This design was run with a modified .lib file in place of the original IHP SG13G2 PDK's. Gate delays, capacitances and power were changed (see the excerpt below), so these are not the results of the original IHP SG13G2. The PDK's .lef, .gds and wire RC files are unchanged.

### src/rtl/iir_pkg.sv
`default_nettype none
// ============================================================================
// Module   : iir_pkg
// Purpose  : Shared types and constants for the biquad coefficient loader.
// Revision : 1.0
// ============================================================================
package iir_pkg;

    localparam int              COEFF_W          = 16;
    localparam logic [15:0]     UNITY            = 16'h7FFF;
    localparam int              COEFFS_PER_STAGE = 5;
    localparam int              SLOT_W           = 3;

    typedef struct packed {
        logic [COEFF_W-1:0] b0;
        logic [COEFF_W-1:0] b1;
        logic [COEFF_W-1:0] b2;
        logic [COEFF_W-1:0] a1;
        logic [COEFF_W-1:0] a2;
    } coeff_set_t;

    typedef enum logic [1:0] {
        IDLE    = 2'd0,
        LOAD    = 2'd1,
        PENDING = 2'd2
    } loader_state_t;

endpackage
`default_nettype wire

### src/rtl/iir_coeff_bank.sv
`default_nettype none
// ============================================================================
// Module   : iir_coeff_bank
// Purpose  : Shadow/active coefficient register pair for one biquad stage.
// Revision : 1.0
// ============================================================================
module iir_coeff_bank #(
    parameter int                 COEFF_W = iir_pkg::COEFF_W,
    parameter logic [COEFF_W-1:0] UNITY   = iir_pkg::UNITY
) (
    input  logic                          clk,
    input  logic                          rst,
    input  logic                          i_wr_en,
    input  logic [iir_pkg::SLOT_W-1:0]    i_wr_slot,
    input  logic [COEFF_W-1:0]            i_wr_data,
    input  logic                          i_commit,
    output logic [COEFF_W-1:0]            o_b0,
    output logic [COEFF_W-1:0]            o_b1,
    output logic [COEFF_W-1:0]            o_b2,
    output logic [COEFF_W-1:0]            o_a1,
    output logic [COEFF_W-1:0]            o_a2
);
    import iir_pkg::*;

    localparam int C_SLOTS = COEFFS_PER_STAGE;
    // Slot 0 (b0) resets to unity so an unconfigured stage passes audio through.
    localparam logic [C_SLOTS-1:0][COEFF_W-1:0] C_RESET_SET =
        {{((C_SLOTS-1)*COEFF_W){1'b0}}, UNITY};

    logic [C_SLOTS-1:0][COEFF_W-1:0] r_shadow_q;
    logic [C_SLOTS-1:0][COEFF_W-1:0] w_shadow_d;
    logic [C_SLOTS-1:0][COEFF_W-1:0] r_active_q;
    logic [C_SLOTS-1:0][COEFF_W-1:0] w_active_d;

    always_comb begin
        w_shadow_d = r_shadow_q;
        w_active_d = r_active_q;
        if (i_wr_en) begin
            w_shadow_d[i_wr_slot] = i_wr_data;
        end
        if (i_commit) begin
            w_active_d = r_shadow_q;
        end
    end

    always_ff @(posedge clk) begin
        if (rst) begin
            r_shadow_q <= C_RESET_SET;
            r_active_q <= C_RESET_SET;
        end else begin
            r_shadow_q <= w_shadow_d;
            r_active_q <= w_active_d;
        end
    end

    assign o_b0 = r_active_q[0];
    assign o_b1 = r_active_q[1];
    assign o_b2 = r_active_q[2];
    assign o_a1 = r_active_q[3];
    assign o_a2 = r_active_q[4];

endmodule
`default_nettype wire

### src/rtl/iir_coeff_loader.sv
`default_nettype none
// ============================================================================
// Module   : iir_coeff_loader
// Purpose  : Word-serial coefficient loader with atomic sample-aligned commit.
// Revision : 1.0
// ============================================================================
module iir_coeff_loader #(
    parameter int                 NUM_STAGES = 2,
    parameter int                 COEFF_W    = iir_pkg::COEFF_W,
    parameter logic [COEFF_W-1:0] UNITY      = iir_pkg::UNITY
) (
    input  logic                           clk,
    input  logic                           rst,
    input  logic                           cfg_valid,
    output logic                           cfg_ready,
    input  logic [COEFF_W-1:0]             cfg_data,
    input  logic                           cfg_last,
    input  logic                           cfg_abort,
    input  logic                           sample_tick,
    output logic [NUM_STAGES*COEFF_W-1:0]  coeff_b0,
    output logic [NUM_STAGES*COEFF_W-1:0]  coeff_b1,
    output logic [NUM_STAGES*COEFF_W-1:0]  coeff_b2,
    output logic [NUM_STAGES*COEFF_W-1:0]  coeff_a1,
    output logic [NUM_STAGES*COEFF_W-1:0]  coeff_a2,
    output logic                           pending,
    output logic                           commit_done,
    output logic                           load_err
);
    import iir_pkg::*;

    localparam int                    C_STAGE_W    = (NUM_STAGES > 1) ? $clog2(NUM_STAGES) : 1;
    localparam logic [C_STAGE_W-1:0]  C_LAST_STAGE = C_STAGE_W'(NUM_STAGES - 1);
    localparam logic [SLOT_W-1:0]     C_LAST_SLOT  = SLOT_W'(COEFFS_PER_STAGE - 1);

    loader_state_t           r_state_q, w_state_d;
    // Word index kept as (stage, slot) so no divider is needed for addressing.
    logic [C_STAGE_W-1:0]    r_stage_q, w_stage_d;
    logic [SLOT_W-1:0]       r_slot_q,  w_slot_d;
    logic                    r_commit_done_q, w_commit_done_d;
    logic                    r_load_err_q,    w_load_err_d;
    logic                    w_wr_en;
    logic                    w_commit;
    logic                    w_last_idx;

    assign cfg_ready   = (r_state_q != PENDING) && !cfg_abort;
    assign pending     = (r_state_q == PENDING);
    assign commit_done = r_commit_done_q;
    assign load_err    = r_load_err_q;
    assign w_last_idx  = (r_stage_q == C_LAST_STAGE) && (r_slot_q == C_LAST_SLOT);

    always_comb begin
        w_state_d    = r_state_q;
        w_stage_d    = r_stage_q;
        w_slot_d     = r_slot_q;
        w_wr_en      = 1'b0;
        w_commit     = 1'b0;
        w_load_err_d = 1'b0;

        if (cfg_abort) begin
            if (r_state_q != IDLE) begin
                w_state_d = IDLE;
                w_stage_d = '0;
                w_slot_d  = '0;
            end
        end else begin
            case (r_state_q)
                IDLE, LOAD: begin
                    if (cfg_valid) begin
                        w_wr_en = 1'b1;
                        if (w_last_idx && cfg_last) begin
                            w_state_d = PENDING;
                            w_stage_d = '0;
                            w_slot_d  = '0;
                        end else if (w_last_idx || cfg_last) begin
                            // Short or over-long set: drop it, active bank untouched.
                            w_load_err_d = 1'b1;
                            w_state_d    = IDLE;
                            w_stage_d    = '0;
                            w_slot_d     = '0;
                        end else begin
                            w_state_d = LOAD;
                            if (r_slot_q == C_LAST_SLOT) begin
                                w_slot_d  = '0;
                                w_stage_d = r_stage_q + 1'b1;
                            end else begin
                                w_slot_d  = r_slot_q + 1'b1;
                            end
                        end
                    end
                end
                PENDING: begin
                    if (sample_tick) begin
                        w_commit  = 1'b1;
                        w_state_d = IDLE;
                    end
                end
                default: begin
                    w_state_d = IDLE;
                    w_stage_d = '0;
                    w_slot_d  = '0;
                end
            endcase
        end
        w_commit_done_d = w_commit;
    end

    always_ff @(posedge clk) begin
        if (rst) begin
            r_state_q       <= IDLE;
            r_stage_q       <= '0;
            r_slot_q        <= '0;
            r_commit_done_q <= 1'b0;
            r_load_err_q    <= 1'b0;
        end else begin
            r_state_q       <= w_state_d;
            r_stage_q       <= w_stage_d;
            r_slot_q        <= w_slot_d;
            r_commit_done_q <= w_commit_done_d;
            r_load_err_q    <= w_load_err_d;
        end
    end

    for (genvar s = 0; s < NUM_STAGES; s++) begin : g_stage
        iir_coeff_bank #(
            .COEFF_W (COEFF_W),
            .UNITY   (UNITY)
        ) u_bank (
            .clk       (clk),
            .rst       (rst),
            .i_wr_en   (w_wr_en && (r_stage_q == C_STAGE_W'(s))),
            .i_wr_slot (r_slot_q),
            .i_wr_data (cfg_data),
            .i_commit  (w_commit),
            .o_b0      (coeff_b0[s*COEFF_W +: COEFF_W]),
            .o_b1      (coeff_b1[s*COEFF_W +: COEFF_W]),
            .o_b2      (coeff_b2[s*COEFF_W +: COEFF_W]),
            .o_a1      (coeff_a1[s*COEFF_W +: COEFF_W]),
            .o_a2      (coeff_a2[s*COEFF_W +: COEFF_W])
        );
    end

endmodule
`default_nettype wire

### config.mk
export PLATFORM = ihp-sg13g2
export DESIGN_NAME = iir_coeff_loader
export DESIGN_NICKNAME = d
export VERILOG_FILES = /design/src/rtl/iir_pkg.sv /design/src/rtl/iir_coeff_bank.sv /design/src/rtl/iir_coeff_loader.sv
export SDC_FILE = /design/constraint.sdc
export NUM_CORES = 1
export LEC_CHECK = 0
export BUFFER_PORTS_ARGS = -buffer_cell sg13g2_buf_4
export CORE_MARGIN = 20
export CORE_UTILIZATION = 46
export DETAILED_ROUTE_END_ITERATION = 10
export LIB_FILES = /design/modified/sg13g2_stdcell_typ_1p20V_25C.lib
export PLACE_DENSITY = 0.7
export SYNTH_ARGS = -nofsm -noshare
export SYNTH_HDL_FRONTEND = slang
export SYNTH_SLANG_ARGS = --single-unit
### constraint.sdc
create_clock -name clk -period 0.8 [get_ports clk]
set_input_delay 0 -clock clk [delete_from_list [all_inputs] [get_ports clk]]
set_output_delay 0 -clock clk [all_outputs]
set_load 0.02 [all_outputs]
### ihp-sg13g2_excerpts/config.mk
# Some lines of ihp-sg13g2/config.mk
# The design's config.mk overrides what is set with ?=.
export DONT_USE_CELLS += \
sg13g2_lgcp_1 \
sg13g2_sighold \
sg13g2_slgcp_1 \
sg13g2_dfrbp_2
export IO_PLACER_V ?= Metal2
export IO_PLACER_H ?= Metal3
export MIN_ROUTING_LAYER    ?= Metal2
export MAX_ROUTING_LAYER    ?= Metal5
### ihp-sg13g2_excerpts/tech.lef
# Some lines of ihp-sg13g2/lef/sg13g2_tech.lef
LAYER Metal2
  TYPE ROUTING ;
  DIRECTION VERTICAL ;
  PITCH 0.48 ;
  WIDTH 0.20 ;
END Metal2
LAYER Metal3
  TYPE ROUTING ;
  DIRECTION HORIZONTAL ;
  PITCH 0.42 ;
  WIDTH 0.20 ;
END Metal3
LAYER Metal4
  TYPE ROUTING ;
  DIRECTION VERTICAL ;
  PITCH 0.48 ;
  WIDTH 0.20 ;
END Metal4
LAYER Metal5
  TYPE ROUTING ;
  DIRECTION HORIZONTAL ;
  PITCH 0.42 ;
  WIDTH 0.20 ;
END Metal5
# Some lines of ihp-sg13g2/lef/sg13g2_stdcell.lef
SITE CoreSite
  CLASS CORE ;
  SIZE 0.48 BY 3.78 ;
END CoreSite
### ihp-sg13g2_excerpts/setRC.tcl
# Some lines of ihp-sg13g2/setRC.tcl
# Resistance in kohm and capacitance in pF, per um of wire. Final timing uses extracted values instead.
set_layer_rc -layer Metal2 -resistance 2.53519E-03 -capacitance 1.69121E-04
set_layer_rc -layer Metal3 -resistance 1.54329E-03 -capacitance 1.82832E-04
set_layer_rc -layer Metal4 -resistance 6.31424E-04 -capacitance 1.66454E-04
set_layer_rc -layer Metal5 -resistance 6.84051E-04 -capacitance 8.57431E-05
set_wire_rc -signal -resistance 2.07259E-03 -capacitance 1.73072E-04
set_wire_rc -clock -resistance 2.48603E-03 -capacitance 1.44812E-04
### ihp-sg13g2_excerpts/modified/cells.lib
/* Modified .lib (not the original IHP SG13G2 values) */
/* An excerpt, not the whole library; the values are the modified ones that the flow read. Cells:
   for some kinds of gate, the type with the most total area after synthesis of the first run. It
   also covers part of the worst setup path after layout of the first run. Some of that path's arcs
   have their delay table, with only the index points near the path's slews and loads. The other
   tables are samples, cut to their first index points. Everything else is left out. */
/* /design/modified/sg13g2_stdcell_typ_1p20V_25C.lib (modified) */
library (sg13g2_stdcell_typ_1p20V_25C) {
  delay_model : table_lookup;
  capacitive_load_unit (1,pf);
  leakage_power_unit : "1pW";
  time_unit : "1ns";
  voltage_unit : "1V";
  nom_voltage : 1.2;
  power_lut_template (POWER_7x7ds1) {
    variable_1 : input_transition_time;
    variable_2 : total_output_net_capacitance;
  }
  lu_table_template (TIMING_DELAY_7x7ds1) {
    variable_1 : input_net_transition;
    variable_2 : total_output_net_capacitance;
  }
  power_lut_template (passive_POWER_7x1ds1) {
    variable_1 : input_transition_time;
  }
  cell (sg13g2_a21oi_1) {
    area : 9.072;
    cell_leakage_power : 175.15;
    pin (Y) {
      direction : "output";
      function : "!((A1*A2)+B1)";
      internal_power () {
        related_pin : "B1";
        rise_power (POWER_7x7ds1) {
          index_1 ("0.0186, 0.0966");
          index_2 ("0.001, 0.0234, 0.039");
          values ( \
            "0.00257959, 0.00309428, 0.0030468", \
            "0.00251122, 0.00280801, 0.00286326" \
          );
        }
      }
    }
    pin (A1) {
      direction : "input";
      capacitance : 0.00226044;
    }
    pin (A2) {
      direction : "input";
      capacitance : 0.00228712;
    }
    pin (B1) {
      direction : "input";
      capacitance : 0.00215872;
    }
  }
  cell (sg13g2_a21oi_2) {
    area : 14.5152;
    pin (Y) {
      direction : "output";
      function : "!((A1*A2)+B1)";
      timing () {
        related_pin : "A2";
        timing_sense : negative_unate;
        timing_type : combinational;
        cell_fall (TIMING_DELAY_7x7ds1) {
          index_1 ("0.0186, 0.0966");
          index_2 ("0.001, 0.0468");
          values ( \
            "0.0285076, 0.0965475", \
            "0.0480903, 0.122718" \
          );
        }
      }
    }
    pin (A1) {
      direction : "input";
      capacitance : 0.00435978;
    }
    pin (A2) {
      direction : "input";
      capacitance : 0.00456021;
    }
    pin (B1) {
      direction : "input";
      capacitance : 0.00423008;
    }
  }
  cell (sg13g2_and2_1) {
    area : 9.072;
    cell_leakage_power : 207.791;
    pin (X) {
      direction : "output";
      function : "(A*B)";
      timing () {
        related_pin : "A";
        timing_sense : positive_unate;
        timing_type : combinational;
        cell_rise (TIMING_DELAY_7x7ds1) {
          index_1 ("0.0186, 0.0966");
          index_2 ("0.001, 0.0234");
          values ( \
            "0.0583418, 0.118872", \
            "0.0866687, 0.148056" \
          );
        }
      }
    }
    pin (A) {
      direction : "input";
      capacitance : 0.00249171;
    }
    pin (B) {
      direction : "input";
      capacitance : 0.0024854;
    }
  }
  cell (sg13g2_buf_2) {
    area : 9.072;
    pin (X) {
      direction : "output";
      function : "A";
      timing () {
        related_pin : "A";
        timing_sense : positive_unate;
        timing_type : combinational;
        cell_fall (TIMING_DELAY_7x7ds1) {
          index_1 ("0.0186, 0.0966, 0.174");
          index_2 ("0.001, 0.0468");
          values ( \
            "0.0610477, 0.122568", \
            "0.0973287, 0.160149", \
            "0.121182, 0.185907" \
          );
        }
      }
    }
    pin (A) {
      direction : "input";
      capacitance : 0.00193825;
    }
  }
  cell (sg13g2_buf_4) {
    area : 14.5152;
    cell_leakage_power : 536.393;
    pin (X) {
      direction : "output";
      function : "A";
    }
    pin (A) {
      direction : "input";
      capacitance : 0.00273959;
    }
  }
  cell (sg13g2_dfrbpq_1) {
    area : 48.9888;
    cell_leakage_power : 694.302;
    pin (Q) {
      direction : "output";
      function : "IQ";
    }
    pin (CLK) {
      direction : "input";
      capacitance : 0.00293586;
      internal_power () {
        rise_power (passive_POWER_7x1ds1) {
          index_1 ("0.0186, 0.0966");
          values ( \
            "0.0140294, 0.0135388" \
          );
        }
      }
    }
    pin (D) {
      direction : "input";
      capacitance : 0.0015048;
    }
    pin (RESET_B) {
      direction : "input";
      capacitance : 0.00539186;
    }
    ff (IQ,IQN) {
      clear : "RESET_B'";
      clocked_on : "CLK";
      next_state : "D";
    }
  }
  cell (sg13g2_dfrbpq_2) {
    area : 50.8032;
    pin (Q) {
      direction : "output";
      function : "IQ";
      timing () {
        related_pin : "CLK";
        timing_sense : non_unate;
        timing_type : rising_edge;
        cell_fall (TIMING_DELAY_7x7ds1) {
          index_1 ("0.0186, 0.0966");
          index_2 ("0.001, 0.0468, 0.078");
          values ( \
            "0.101746, 0.139793, 0.161179", \
            "0.124668, 0.162671, 0.18408" \
          );
        }
      }
    }
    pin (CLK) {
      direction : "input";
      capacitance : 0.0029458;
    }
    pin (D) {
      direction : "input";
      capacitance : 0.00150868;
    }
    pin (RESET_B) {
      direction : "input";
      capacitance : 0.00543856;
    }
    ff (IQ,IQN) {
      clear : "RESET_B'";
      clocked_on : "CLK";
      next_state : "D";
    }
  }
  cell (sg13g2_inv_1) {
    area : 5.4432;
    cell_leakage_power : 125.376;
    pin (Y) {
      direction : "output";
      function : "!(A)";
      timing () {
        related_pin : "A";
        timing_sense : negative_unate;
        timing_type : combinational;
        cell_rise (TIMING_DELAY_7x7ds1) {
          index_1 ("0.0186, 0.0966");
          index_2 ("0.001, 0.0234, 0.039");
          values ( \
            "0.0133671, 0.055183, 0.0832891", \
            "0.0258917, 0.0827964, 0.112022" \
          );
        }
      }
    }
    pin (A) {
      direction : "input";
      capacitance : 0.00252336;
    }
  }
  cell (sg13g2_mux2_1) {
    area : 18.144;
    cell_leakage_power : 307.924;
    pin (X) {
      direction : "output";
      function : "(!S*A0)+(S*A1)";
      timing () {
        related_pin : "A0";
        timing_sense : positive_unate;
        timing_type : combinational;
        cell_rise (TIMING_DELAY_7x7ds1) {
          index_1 ("0.0186, 0.0966, 0.174");
          index_2 ("0.001, 0.0234, 0.039");
          values ( \
            "0.0489904, 0.092782, 0.120308", \
            "0.0710123, 0.11501, 0.142596", \
            "0.0859981, 0.13055, 0.158224" \
          );
        }
      }
    }
    pin (A0) {
      direction : "input";
      capacitance : 0.00225225;
    }
    pin (A1) {
      direction : "input";
      capacitance : 0.00233653;
    }
    pin (S) {
      direction : "input";
      capacitance : 0.00409075;
    }
  }
  cell (sg13g2_nand2_1) {
    area : 7.2576;
    cell_leakage_power : 156.804;
    pin (Y) {
      direction : "output";
      function : "!(A*B)";
      internal_power () {
        related_pin : "B";
        rise_power (POWER_7x7ds1) {
          index_1 ("0.0186, 0.0966");
          index_2 ("0.001, 0.0234");
          values ( \
            "0.00224424, 0.00241398", \
            "0.00206872, 0.00225736" \
          );
        }
      }
    }
    pin (A) {
      direction : "input";
      capacitance : 0.00239532;
    }
    pin (B) {
      direction : "input";
      capacitance : 0.00247184;
    }
  }
  cell (sg13g2_nand2_2) {
    area : 10.8864;
    pin (Y) {
      direction : "output";
      function : "!(A*B)";
      timing () {
        related_pin : "B";
        timing_sense : negative_unate;
        timing_type : combinational;
        cell_rise (TIMING_DELAY_7x7ds1) {
          index_1 ("0.0186, 0.0966, 0.174");
          index_2 ("0.001, 0.0468");
          values ( \
            "0.017475, 0.0641305", \
            "0.0346286, 0.0947878", \
            "0.0434516, 0.119313" \
          );
        }
      }
    }
    pin (A) {
      direction : "input";
      capacitance : 0.00464104;
    }
    pin (B) {
      direction : "input";
      capacitance : 0.0047419;
    }
  }
  cell (sg13g2_nor2_1) {
    area : 7.2576;
    cell_leakage_power : 143.458;
    pin (Y) {
      direction : "output";
      function : "!(A+B)";
      timing () {
        related_pin : "A";
        timing_sense : negative_unate;
        timing_type : combinational;
        cell_rise (TIMING_DELAY_7x7ds1) {
          index_1 ("0.0186, 0.0966, 0.174");
          index_2 ("0.001, 0.0234, 0.039");
          values ( \
            "0.0322999, 0.133146, 0.202276", \
            "0.0505202, 0.157111, 0.226473", \
            "0.0604204, 0.178021, 0.248268" \
          );
        }
      }
    }
    pin (A) {
      direction : "input";
      capacitance : 0.0022501;
    }
    pin (B) {
      direction : "input";
      capacitance : 0.0021601;
    }
  }
  cell (sg13g2_o21ai_1) {
    area : 9.072;
    cell_leakage_power : 203.89;
    pin (Y) {
      direction : "output";
      function : "!((A1+A2)*B1)";
      timing () {
        related_pin : "A1";
        timing_sense : negative_unate;
        timing_type : combinational;
        cell_rise (TIMING_DELAY_7x7ds1) {
          index_1 ("0.0186, 0.0966");
          index_2 ("0.001, 0.0234");
          values ( \
            "0.0367628, 0.122995", \
            "0.0524416, 0.140818" \
          );
        }
      }
    }
    pin (A1) {
      direction : "input";
      capacitance : 0.0023938;
    }
    pin (A2) {
      direction : "input";
      capacitance : 0.00237183;
    }
    pin (B1) {
      direction : "input";
      capacitance : 0.00227884;
    }
  }
  cell (sg13g2_or2_1) {
    area : 9.072;
    cell_leakage_power : 224.045;
    pin (X) {
      direction : "output";
      function : "(A+B)";
    }
    pin (A) {
      direction : "input";
      capacitance : 0.00199969;
    }
    pin (B) {
      direction : "input";
      capacitance : 0.00186067;
    }
  }
  cell (sg13g2_or4_1) {
    area : 14.5152;
    pin (X) {
      direction : "output";
      function : "(A+B+C+D)";
      timing () {
        related_pin : "C";
        timing_sense : positive_unate;
        timing_type : combinational;
        cell_fall (TIMING_DELAY_7x7ds1) {
          index_1 ("0.0186, 0.0966");
          index_2 ("0.0234, 0.039");
          values ( \
            "0.166899, 0.194484", \
            "0.184234, 0.211707" \
          );
        }
      }
    }
    pin (A) {
      direction : "input";
      capacitance : 0.00209616;
    }
    pin (B) {
      direction : "input";
      capacitance : 0.00202269;
    }
    pin (C) {
      direction : "input";
      capacitance : 0.00199616;
    }
    pin (D) {
      direction : "input";
      capacitance : 0.00192965;
    }
  }
  cell (sg13g2_tiehi) {
    area : 7.2576;
    cell_leakage_power : 66.776;
    pin (L_HI) {
      direction : "output";
      function : "1";
    }
  }
  cell (sg13g2_xnor2_1) {
    area : 14.5152;
    cell_leakage_power : 416.801;
    pin (Y) {
      direction : "output";
      function : "!(A^B)";
      timing () {
        related_pin : "A";
        timing_sense : non_unate;
        timing_type : combinational;
        cell_rise (TIMING_DELAY_7x7ds1) {
          index_1 ("0.0186, 0.0966, 0.174");
          index_2 ("0.001, 0.0234, 0.039");
          values ( \
            "0.0456927, 0.156589, 0.232131", \
            "0.0688278, 0.18361, 0.259458", \
            "0.0831996, 0.206948, 0.283452" \
          );
        }
      }
    }
    pin (A) {
      direction : "input";
      capacitance : 0.00444121;
    }
    pin (B) {
      direction : "input";
      capacitance : 0.00401976;
    }
  }
}
Results with the modified .lib:
# Use of the excerpt's cells after synthesis of the first run
synth_cell_usage:
  columns: ["lib_cell", "count", "total_area_um2"]
  rows:
  - ["dfrbpq_1", 328, 16068.3]
  - ["nand2_1", 330, 2395.0]
  - ["a21oi_1", 254, 2304.3]
  - ["mux2_1", 62, 1124.9]
  - ["o21ai_1", 98, 889.1]
  - ["buf_4", 40, 580.6]
  - ["or2_1", 63, 571.5]
  - ["buf_2", 41, 372.0]
  - ["a21oi_2", 10, 145.2]
  - ["nor2_1", 9, 65.3]
  - ["inv_1", 8, 43.5]
  - ["or4_1", 3, 43.5]
  - ["xnor2_1", 1, 14.5]
  - ["and2_1", 1, 9.1]
  - ["tiehi", 1, 7.3]
  - ["other types (14)", 206, 2033.9]
  - ["all cells", 1455, 26668.0]

# Slew, load and delay along the final worst setup path of the first run
# Loads are pin plus wire capacitance. Wire resistance can move a delay away from a plain table lookup.
layout_path_start:
  kind: "reg-to-reg"
  launch_clock_arrival_ns: 0.2887
layout_path_arcs:
  columns: ["lib_cell", "pins", "edge_in_out", "input_wire_delay_ns", "in_slew_ns", "fanout", "output_load_pF", "arc_delay_ns"]
  rows:
  - ["dfrbpq_2", "CLK->Q", "rise->fall", 0.0000, 0.0251, 8, 0.0306, 0.1280]
  - ["nand3b_1", "A_N->Y", "fall->fall", 0.0004, 0.0363, 2, 0.0052, 0.0776]
  - ["buf_2", "A->X", "fall->fall", 0.0000, 0.0499, 2, 0.0189, 0.0996]
  - ["buf_2", "A->X", "fall->fall", 0.0006, 0.0414, 2, 0.0092, 0.0827]
  - ["or4_1", "C->X", "fall->fall", 0.0001, 0.0274, 3, 0.0365, 0.1918]
  - ["buf_8", "A->X", "fall->fall", 0.0006, 0.0942, 8, 0.0449, 0.1144]
  - ["nand2_2", "B->Y", "fall->rise", 0.0005, 0.0333, 1, 0.0092, 0.0295]
  - ["a21oi_2", "A2->Y", "rise->fall", 0.0001, 0.0239, 1, 0.0032, 0.0332]
layout_capture:
  t_arrival_ns: 1.0478
  required_ns: 1.0200
  slack_ns: -0.0278

Results with the modified .lib:
==> results.md, run 1 <==
- Max_slew headroom: 92.85%
- Initial antenna violation count: 0
- Final Max Slew Viols: 0
- Syn_area_per_cell: 18.33 um2
- Gr ovfl total: 0
- Cells after synthesis: 1,455
- Dpl hpwl: 44.95 mm
- Tap cells: 0
- Metal3 wire len: 26.82 mm
- Max frequency: 1208 MHz
- Final-layout fill cell count: 2,627
- Final min period: 0.8279 ns
- Number of global-route vias before repair: 12,570
- Clock Latency Late Sink: 0.29 ns
- Setup CP Type: reg2reg
- Critical R2R Launch: r_slot_q[2]
- Die width: 280.8 um
- P_leak: 1.946 uW
- Worst path max stage delay: 0.19 ns
- Final setup vio count: 18
- Area leader, netlist: dfrbpq_1
- Synth unique cells: 29
- Crit path launch type: register
- Area delta synth->final: 36.96%
- Maximum vdd drop: 42.41 mV
- Setup slack, reg-to-reg: -0.03 ns
- Metal4 routed WL: 1.470 mm
- CP cell instances: nand3b_1 -> buf_2 -> buf_2 -> or4_1 -> buf_8 -> nand2_2 -> a21oi_2
- Residual DRC count: 0
- Hold Violations, Final: 0
- Final TNS setup: -0.2501 ns
- Status: complete, but fails checks
- Routed length on Metal2: 31.18 mm
- Chip height: 280.8 um
- CP Capture Type: register
- Slowest CP cell: or4_1
- Max cap viols: 0
- Reg2reg end: g_stage[1].u_bank.r_shadow_q[62]
- Most frequent cells in the layout: tiehi (328), dfrbpq_1 (324), nand2_1 (313), a21oi_1 (238), buf_4 (205)
- TritonCTS clock tree: built
- Starting Density: 47.32%
- Fraction of layout cells with a size suffix above 1: 20.43%
- Root buf cell: buf_8
- CP dominant cell by count: buf_2
- Synth warnings: 1
- Largest net degree at the start of global routing: 9
- Dominant cells by area after synthesis: dfrbpq_1 (60%), nand2_1 (9.0%), a21oi_1 (8.6%)
- Hold/Removal Path Class: in2reg
- Initial drt markers: 625
- Crit path arrival time: 1.05 ns
- Fin Clk Skew: 0.008592 ns
- First-pass GRT wire length: 88.37 mm
- Layout Nets: 2,195
- Worst-Margin Slew: 0.1794 ns
- DR pass1 iterations: 6
- Yosys top cell area share: 60.25%
- Non-filler cells, final: 2,178
- CTS Buf Count: 50
- Clock sink total: 328
- CTS clk-pin slew, worst paths: 0.03 ns
- CP max FO: 8
- Cell Area, Synth: 26,670 um2
- Final wirelength: 59.47 mm
- Ant. Diodes: 0
- Worst setup path endpoint: g_stage[1].u_bank.r_shadow_q[62]
- Power per cell area: 1261 nW/um2
- Via Count: 12,040
- CP startpoint: r_slot_q[2]
- Deepest clock path buffer count: 3
- Die area: 78,830 um2
- Final worst path period share: 103.5%
- Reg2Reg Depth: 7
- Cells after DPL: 2,088
- Max-fanout violation count: 0
- Post-route setup slack: -0.02785 ns
- Number of buffers added on ports: 185
- Commonest non-fill, non-tap cell in the layout: tiehi
- Hold-fix buffers, CTS: 25
- Vias per cell: 5.529
- H-tree Lvls: 3
- Sequential area share after synthesis: 60.25%
- Violated checks: negative setup slack
- CP required: 1.02 ns
- RSZ-0062 raised after global routing: true
- #FFs+latches synth: 328
- Antenna-violating nets left: 0
- IO Pins: 186
- Wire per inst: 27.31 um
- Core ar.: 56,360 um2
- Gpl congestion: 0.5057
- Rows: 62
- Total GRT Usage: 9.629%
## timing repair
| item | CTS | global route |
|---|---|---|
| pin swaps | 4 | 41 |
| endpoints found under the setup margin | 206 | 286 |
| cloned | 0 | 0 |
| endpoints found under the hold margin | 115 | 1 |
| setup buffers | 3 | 5 |
| gates resized for setup | 49 | 176 |
## worst max-delay path: cells and delay by family (launching register included)
family / cells / cell delay (ns)
AO/OA/AOI/OAI: 1 / 0.03
buffers and inverters: 3 / 0.29
AND/OR/NAND/NOR: 3 / 0.30
flip-flops: 1 / 0.13
## power by group
part           total [uW]  internal, uW  switching [uW]
clock               17100         12500            4570
sequential          27800         27800            18.0
combinational        1170           497             676
total               46100         40800            5260
## per-layer routing
layer | GRT usage, % | vias to the layer above | share of wire, %
Metal2 | 23.19 | 5528 | 52
Metal5 | 0 | - | 0
Metal3 | 16.00 | 233 | 45
Metal1 | - | 6282 | -
Metal4 | 0.02751 | 0 | 2.5
## layout make-up
| cell class | count | area (um2) | area share (%) |
|---|---|---|---|
| clock buffers | 57 | 2390 | 6.542 |
| inverters | 8 | 43.55 | 0.1192 |
| multi-input cells | 963 | 9012 | 24.67 |
| flip-flops and latches | 328 | 16080 | 44.01 |
| tie cells | 328 | 2380 | 6.518 |
| repair buffers | 494 | 6623 | 18.13 |
## how the worst min path moves through the flow
stage                  from                          endpoint  slack [ns]  depth (start not counted)
3_3_place_gp   cfg_data[15]  g_stage[1].u_bank.r_shadow_q[63]        0.16                          3
2_1_floorplan   sample_tick                      r_state_q[1]        0.08                          3
5_1_grt           cfg_abort                      r_state_q[0]      -0.002                          4
6_report          cfg_abort                      r_state_q[0]        0.01                          4
3_5_place_dp   cfg_data[15]  g_stage[1].u_bank.r_shadow_q[15]        0.16                          3
4_1_cts           cfg_abort         g_stage[1].u_bank.o_a2[6]     -0.0007                          5
## cell usage after synthesis, drive strengths merged
| master | number |
|---|---|
| nor3 | 8 |
| a221oi | 3 |
| tiehi | 1 |
| nand2b | 3 |
| nand3b | 2 |
| or4 | 3 |
| dfrbpq | 328 |
| buf | 155 |
| or2 | 63 |
| nand4 | 2 |
| nand3 | 107 |
| mux2 | 62 |
| xnor2 | 1 |
| nor2 | 10 |
| a21oi | 264 |
| o21ai | 98 |
| inv | 8 |
| and2 | 1 |
| or3 | 1 |
| a22oi | 1 |
| nor2b | 1 |
| nor4 | 3 |
| nand2 | 330 |
## sequential cells by signal (all words and copies together), names as in the netlist
signal                     cells
commit_done                    1
g_stage.u_bank.o_a1           32
g_stage.u_bank.o_a2           32
g_stage.u_bank.o_b0           32
g_stage.u_bank.o_b1           32
g_stage.u_bank.o_b2           32
g_stage.u_bank.r_shadow_q    160
load_err                       1
r_slot_q                       3
r_stage_q                      1
r_state_q                      2
## cells by family after synthesis
family,count (synthesis),synth area share [%]
AND/OR/NAND/NOR,534,16.06
multiplexers,62,4.218
XOR/XNOR,1,0.05443
AO/OA/AOI/OAI,366,12.72
flip-flops,328,60.25
buffers and inverters,163,6.668
other,1,0.02721
## stage by stage
step | total power, uW | utilization [%] | hold WS [ns] | area [um2] | setup WS [ns]
after CTS | 45980 | 62.56 | -0.0006922 | 35260 | -0.01938
after detailed placement | 28910 | 57.06 | 0.1638 | 32160 | -0.1099
after global placement | 28910 | 57.04 | 0.1614 | 32150 | -0.07590
final | 46070 | 64.81 | 0.01325 | 36520 | -0.02785
after floorplan | 28560 | - | 0.08290 | 29040 | 0.04509
after global routing | 46810 | 64.81 | -0.002174 | 36520 | -0.05649
Note: power is estimated with default switching activity, not from simulation.
==> run 2, diff against run 1 <==
--- a/config.mk
+++ b/config.mk
@@ -5,6 +5,7 @@
 export SDC_FILE = /design/constraint.sdc
 export NUM_CORES = 1
 export LEC_CHECK = 0
+export ABC_AREA = 1
 export BUFFER_PORTS_ARGS = -buffer_cell sg13g2_buf_4
 export CORE_MARGIN = 20
 export CORE_UTILIZATION = 46
Results with the modified .lib:
==> run 2 against run 1 <==
The flow still finishes with violations (negative setup slack). First-iteration DRC count decreased by 25%. Setup slack improved by 0.0063 ns. Non-clock buffer count fell by 35. Synthesized cell count up 3.3%. Clock-buffer cell count stayed put. Critical path depth is the same. Area after synthesis shrank 0.92%. Highest routed layer unchanged.
==> results.md, run 2 <==
- Most frequent cells in the layout: o21ai_1 (329), tiehi (328), dfrbpq_1 (327), buf_4 (202), nor2_1 (177)
- Max cap viols: 0 (unchanged)
- Residual DRC count: 0 (unchanged)
- Critical R2R Launch: r_state_q[1]
- Deepest clock path buffer count: 3 (unchanged)
- Crit path arrival time: 1.04 ns (about the same)
- Tap cells: 0 (unchanged)
- Maximum vdd drop: 22.60 mV (-47%)
- Synth warnings: 1 (unchanged)
- Largest Register: g_stage.u_bank.r_shadow_q
- Syn_area_per_cell: 17.58 um2 (-4.1%)
- Final wirelength: 55.47 mm (-6.7%)
- Synth cell count leaders: o21ai_1 (329), dfrbpq_1 (328), nor2_1 (192)
- Max reg flops: 160 (unchanged)
- Most frequent cell after synthesis: o21ai_1
- Total GRT Usage: 9.088% (-0.54 points)
- CTS clk-pin slew, worst paths: 0.03 ns (about the same)
- Starting Density: 47.17% (-0.15 points)
- Setup CP Type: reg2reg
- CP startpoint: r_state_q[1]
- Layout Nets: 2,236 (+1.9%)
- Post-layout util: 63.08% (-1.7 points)
- Core ar.: 56,020 um2 (-0.60%)
- #FFs+latches synth: 328 (unchanged)
- Min-delay src: rst
- Finished layout cell area: 35,340 um2 (-3.2%)
- Number of global-route vias before repair: 12,060 (-4.1%)
- Tot Pwr: 46,540 uW (+1.0%)
- Synth Flop Type: dfrbpq_1
- Hold Violations, Final: 0 (unchanged)
- Initial drt markers: 470 (-25%)
- Final setup vio count: 7 (-11)
- Via Count: 11,590 (-3.8%)
- Cells after DPL: 2,124 (+1.7%)
- Initial antenna violation count: 0 (unchanged)
- Power per cell area: 1317 nW/um2 (+4.4%)
- Max frequency: 1217 MHz (+0.77%)
- Dpl hpwl: 41.79 mm (-7.0%)
- Cell Area, Synth: 26,420 um2 (-0.92%)
- Post-DP Area: 31,630 um2 (-1.6%)
- Sequential area share after synthesis: 60.81% (+0.56 points)
- TritonCTS clock tree: built
- Status: complete, but fails checks
- Gpl congestion: 0.5072 (+0.30%)
- Hold/Removal Path Class: in2reg
- H-tree Lvls: 3 (unchanged)
- Fin Clk Skew: 0.007766 ns (-0.0008255 ns)
- Vias per cell: 5.223 (-5.5%)
- CP Capture Type: register
- Final min period: 0.8215 ns (-0.006320 ns)
- Chip height: 279.7 um (-0.39%)
- Gr ovfl total: 0 (unchanged)
- Max-fanout violation count: 0 (unchanged)
- Ant. Diodes: 0 (unchanged)
- CTS Buf Count: 50 (unchanged)
- Yosys top cell area share: 60.81% (+0.56 points)
- DR pass1 iterations: 4 (-2)
- Clock Latency Late Sink: 0.29 ns (about the same)
- Non-filler cells, final: 2,219 (+1.9%)
- Synth unique cells: 22 (-24%)
- Post-route setup slack: -0.02153 ns (+0.006320 ns)
- CP max FO: 8 (unchanged)
- IO Pins: 186 (unchanged)
- Antenna-violating nets left: 0 (unchanged)
- CP required: 1.02 ns (about the same)
- RSZ-0062 raised after global routing: true
- Clock sink total: 328 (unchanged)
- Hold Slack: 0.02740 ns (+0.01415 ns)
- Final-layout fill cell count: 2,740 (+4.3%)
- Number of buffers added on ports: 185 (unchanged)
- Largest net degree at the start of global routing: 9 (unchanged)
- Die width: 279.7 um (-0.39%)
- Violated checks: negative setup slack
- Area delta synth->final: 33.74%
- Die area: 78,220 um2 (-0.79%)
- Cells after synthesis: 1,503 (+3.3%)
- Root buf cell: buf_8
- Worst-Margin Slew: 0.1891 ns (+0.009783 ns)
- Dominant cells by area after synthesis: dfrbpq_1 (61%), o21ai_1 (11%), a21oi_1 (5.5%)
- Final Max Slew Viols: 0 (unchanged)
- Final worst path period share: 102.7% (-0.79 points)
- First-pass GRT wire length: 83.12 mm (-5.9%)
- Crit path launch type: register
- P_leak: 1.980 uW (+1.7%)
- Commonest non-fill, non-tap cell in the layout: o21ai_1
- Wire per inst: 25.00 um (-8.5%)
- Area leader, netlist: dfrbpq_1
- Fraction of layout cells with a size suffix above 1: 21.95% (+1.5 points)
- Rows: 62 (unchanged)
- Max_slew headroom: 92.46% (-0.39 points)
run 2: changes by cell type after synthesis, moves of 68 or more:
cell / change
a21oi_1: -93
nand2_1: -282
nor2_2: +87
nand3_1: -68
inv_1: +166
o21ai_1: +231
nor2_1: +183
run 2: kinds of logic (layout without fill, tap and decap cells):
kind of cell | after synthesis | count (layout) | share of synthesized area, %
other | 1 | 328 | 0.02747
buffers and inverters | 310 | 699 | 10.49
and+or+nand+nor | 374 | 374 | 11.85
DFF | 328 | 328 | 60.81
AOI/OAI and AO/OA | 490 | 490 | 16.82
run 2: critical path, stage by stage (launching register included):
cell and delay [ns]:
dfrbpq_2 0.11, nor2_2 0.05, nand3_1 0.11, buf_2 0.11, nor2_2 0.15, buf_8 0.13, o21ai_1 0.05, nor2_2 0.04
run 2: worst paths after layout:
check	endpoint	slack [ns]	depth (start not counted)
setup reg to reg	g_stage[1].u_bank.r_shadow_q[44]	-0.02	7
hold / removal	g_stage[0].u_bank.r_shadow_q[18]	0.03	5
setup / recovery	g_stage[1].u_bank.r_shadow_q[44]	-0.02	7
hold reg to reg	g_stage[1].u_bank.o_a1[5]	0.17	2
run 2: timing repair:
action,4_1_cts,5_1_grt
hold buffers,22,0
hold endpoints to repair,130,0
endpoints found under the setup margin,76,252
gates cloned,0,0
resized for setup,20,114
pin swaps,10,20
setup buffers,3,17
run 2: report_power, final:
group	internal, uW	switching (uW)
Sequential	28000	76.2
Combinational	529	821
Clock	12500	4530
run 2: area by class of cell:
cell class                 count  area (um2)  area share (%)
inverter                     183        1063           3.009
multi-input combinational    864        7633           21.60
clock buffer                  57        2390           6.762
timing repair buffer         459        5802           16.42
sequential                   328       16070           45.47
tie                          328        2380           6.736
run 2: stage by stage:
step | setup TNS, ns | setup WS [ns]
2_1_floorplan | 0 | 0.1315
3_3_place_gp | -0.4528 | -0.02363
3_5_place_dp | -1.456 | -0.04823
4_1_cts | -0.1827 | -0.02059
5_1_grt | -2.814 | -0.07310
6_report | -0.06515 | -0.02153
run 2: per-layer routing:
metal,up-vias,GRT usage (%),wire (um)
Metal1,6233,-,-
Metal2,5172,22.40,29750
Metal3,185,14.42,24230
Metal4,0,0.3695,1494
Metal5,-,0,0
==> run 3, diff against run 2 <==
--- a/config.mk
+++ b/config.mk
@@ -11,7 +11,8 @@
 export CORE_UTILIZATION = 46
 export DETAILED_ROUTE_END_ITERATION = 10
 export LIB_FILES = /design/modified/sg13g2_stdcell_typ_1p20V_25C.lib
-export PLACE_DENSITY = 0.7
+export PLACE_DENSITY = 0.8
 export SYNTH_ARGS = -nofsm -noshare
 export SYNTH_HDL_FRONTEND = slang
 export SYNTH_SLANG_ARGS = --single-unit
+export TNS_END_PERCENT = 20
Results with the modified .lib:
==> run 3 against run 2 <==
The flow still finishes with violations (negative setup slack). Clock skew grew 0.0014 ns. Flip-flop and latch count is the same. Cell count shrank 1.3%. Via count grew 1.8%. Critical path depth grew 3. Setup slack lost 0.036 ns. Die area is the same. Power is essentially flat. Core utilization shrank 0.52 points. Wire length grew 2.8%. Sequential power is essentially flat. Design area shrank 0.83%. Critical path type unchanged. Highest routed layer is now Metal5.
==> results.md, run 3 (synthesis results as in run 2) <==
- Status: complete, but fails checks
- Violated checks: negative setup slack
- Crit path launch type: register
- CP required: 1.03 ns (about the same)
- Seq pwr share: 60.4% (about the same)
- Deepest clock path buffer count: 3 (unchanged)
- Clock share of power: 36.7% (about the same)
- Die area: 78,220 um2 (unchanged)
- Residual DRC count: 0 (unchanged)
- Most frequent cells in the layout: o21ai_1 (329), tiehi (328), dfrbpq_1 (327), buf_4 (205), nor2_1 (187)
- Final min period: 0.8580 ns (+0.03645 ns)
- CTS Buf Count: 50 (unchanged)
- Final worst path period share: 107.2% (+4.6 points)
- Via Count: 11,800 (+1.8%)
- Antenna-violating nets left: 0 (unchanged)
- Max reg flops: 160 (unchanged)
- First-pass GRT wire length: 84.94 mm (+2.2%)
- Vias per cell: 5.386 (+3.1%)
- IO Pins: 186 (unchanged)
- Fraction of layout cells with a size suffix above 1: 20.82% (-1.1 points)
- Max frequency: 1166 MHz (-4.2%)
- DP Worst Slack: -0.09210 ns (-0.04387 ns)
- Starting Density: 47.17% (unchanged)
- CP max FO: 7 (-1)
- Final setup vio count: 52 (+45)
- Final-layout fill cell count: 2,726 (-0.51%)
- Metal4 routed WL: 1.452 mm (-2.8%)
- Clock sink total: 328 (unchanged)
- Dpl hpwl: 42.64 mm (+2.0%)
- RSZ-0062 raised after global routing: true
- Maximum vdd drop: 14.34 mV (-37%)
- Switching Share: 11.72% (+0.062 points)
- CTS clk-pin slew, worst paths: 0.03 ns (about the same)
- Wire per inst: 26.04 um (+4.2%)
- Power per cell area: 1328 nW/um2 (+0.83%)
- Rows: 62 (unchanged)
- Crit path arrival time: 1.08 ns (+0.04 ns)
- Max cap viols: 0 (unchanged)
- Tap cells: 0 (unchanged)
- Ant. Diodes: 0 (unchanged)
- Sw Pwr: 5456 uW (+0.52%)
- Hold/Removal Path Class: in2reg
- Largest net degree at the start of global routing: 9 (unchanged)
- Hold Violations, Final: 0 (unchanged)
- Final Max Slew Viols: 0 (unchanged)
- Number of buffers added on ports: 185 (unchanged)
- Routed length on Metal2: 31.42 mm (+5.6%)
- DR pass1 iterations: 4 (unchanged)
- Pint: 41,080 uW (about the same)
- Root buf cell: buf_8
- Final TNS setup: -0.7179 ns (-0.6527 ns)
- TritonCTS clock tree: built
- Layout Nets: 2,207 (-1.3%)
- Clock Latency Late Sink: 0.29 ns (about the same)
- Comb power frac: 2.8% (about the same)
- Commonest non-fill, non-tap cell in the layout: o21ai_1
- H-tree Lvls: 3 (unchanged)
- Max-fanout violation count: 0 (unchanged)
- Worst-Margin Slew: 0.1957 ns (+0.006515 ns)
- CP Capture Type: register
- Total GRT Usage: 9.297% (+0.21 points)
- Core ar.: 56,020 um2 (unchanged)
- Metal3 wire len: 24.17 mm (-0.25%)
- Top sig layer: Metal5
- Chip height: 279.7 um (unchanged)
- Final wirelength: 57.04 mm (+2.8%)
- Max_slew headroom: 92.20% (-0.26 points)
- Largest Register: g_stage.u_bank.r_shadow_q
- Initial antenna violation count: 0 (unchanged)
- Post-route setup slack: -0.05798 ns (-0.03645 ns)
- Fin Clk Skew: 0.009147 ns (+0.001380 ns)
- Setup CP Type: reg2reg
- P_leak: 1.998 uW (+0.93%)
- Area delta synth->final: 32.63%
- Gr ovfl total: 0 (unchanged)
- Die width: 279.7 um (unchanged)
- Gpl congestion: 0.5108 (+0.71%)
- Initial drt markers: 623 (+33%)
- Number of global-route vias before repair: 11,970 (-0.74%)
## run 3: cell types whose count changed in the layout (fill, tap and decap cells not counted), sizes merged
cell,previous run,this run
buf,494,463
dlygate4sd3,21,24
dlygate4sd2,1,0
## run 3: power groups by stage
stage,combinational (uW),sequential [uW],clock [uW]
floorplan,815,28300,0
global placement,1110,28300,0
detailed placement,1140,28300,0
CTS,1250,28100,17200
global route,1480,28100,17800
finish,1320,28100,17100
## run 3: metrics by stage
stage | power (uW) | std cells | hold WS (ns) | instance area, um2 | utilization (%)
after global routing | 47360 | 2190 | 0.01308 | 35050 | 62.56
after floorplan | 29110 | 1830 | 0.04502 | 28800 | -
after global placement | 29440 | 2099 | 0.1382 | 31390 | 56.03
after CTS | 46550 | 2182 | 0.006479 | 34370 | 61.35
final | 46530 | 2190 | 0.006844 | 35050 | 62.56
after detailed placement | 29470 | 2099 | 0.1411 | 31390 | 56.03
## run 3: repair_timing
action	CTS	global route
pin swaps	0	10
setup buffers	2	8
hold endpoints to repair	123	2
hold buffers	24	1
setup endpoints to repair	244	302
gates resized for setup	50	87
## run 3: final cells by class
type | count | area (um2) | area share [%]
tie cells | 328 | 2380 | 6.793
inverters | 183 | 1061 | 3.029
flip-flops and latches | 328 | 16070 | 45.86
multi-input cells | 864 | 7622 | 21.75
repair buffers | 430 | 5521 | 15.75
clock buffers | 57 | 2390 | 6.819
## run 3: critical path, cell delays in order (launching register included)
cell and delay [ns]:
dfrbpq_2 0.12, inv_2 0.02, nor2_2 0.05, nand3_1 0.06, buf_2 0.10, buf_8 0.08, buf_16 0.08, buf_4 0.09
buf_8 0.08, o21ai_1 0.07, a21oi_1 0.03
## run 3: metal layers
| layer | GRT usage [%] | up-vias |
|---|---|---|
| Metal5 | 0 | - |
| Metal4 | 0.2702 | 2 |
| Metal3 | 14.28 | 263 |
| Metal2 | 23.62 | 5358 |
| Metal1 | - | 6173 |
## run 3: path summary, 6_finish.rpt
kind / from / endpoint / slack (ns) / cells after the start
worst min-delay path: cfg_valid / r_slot_q[0] / 0.007 / 6
worst max register to register: r_state_q[1] / g_stage[1].u_bank.o_a2[3] / -0.06 / 10
worst max-delay path: r_state_q[1] / g_stage[1].u_bank.o_a2[3] / -0.06 / 10
worst min register to register: g_stage[1].u_bank.o_b2[5] / g_stage[1].u_bank.o_b2[5] / 0.17 / 2
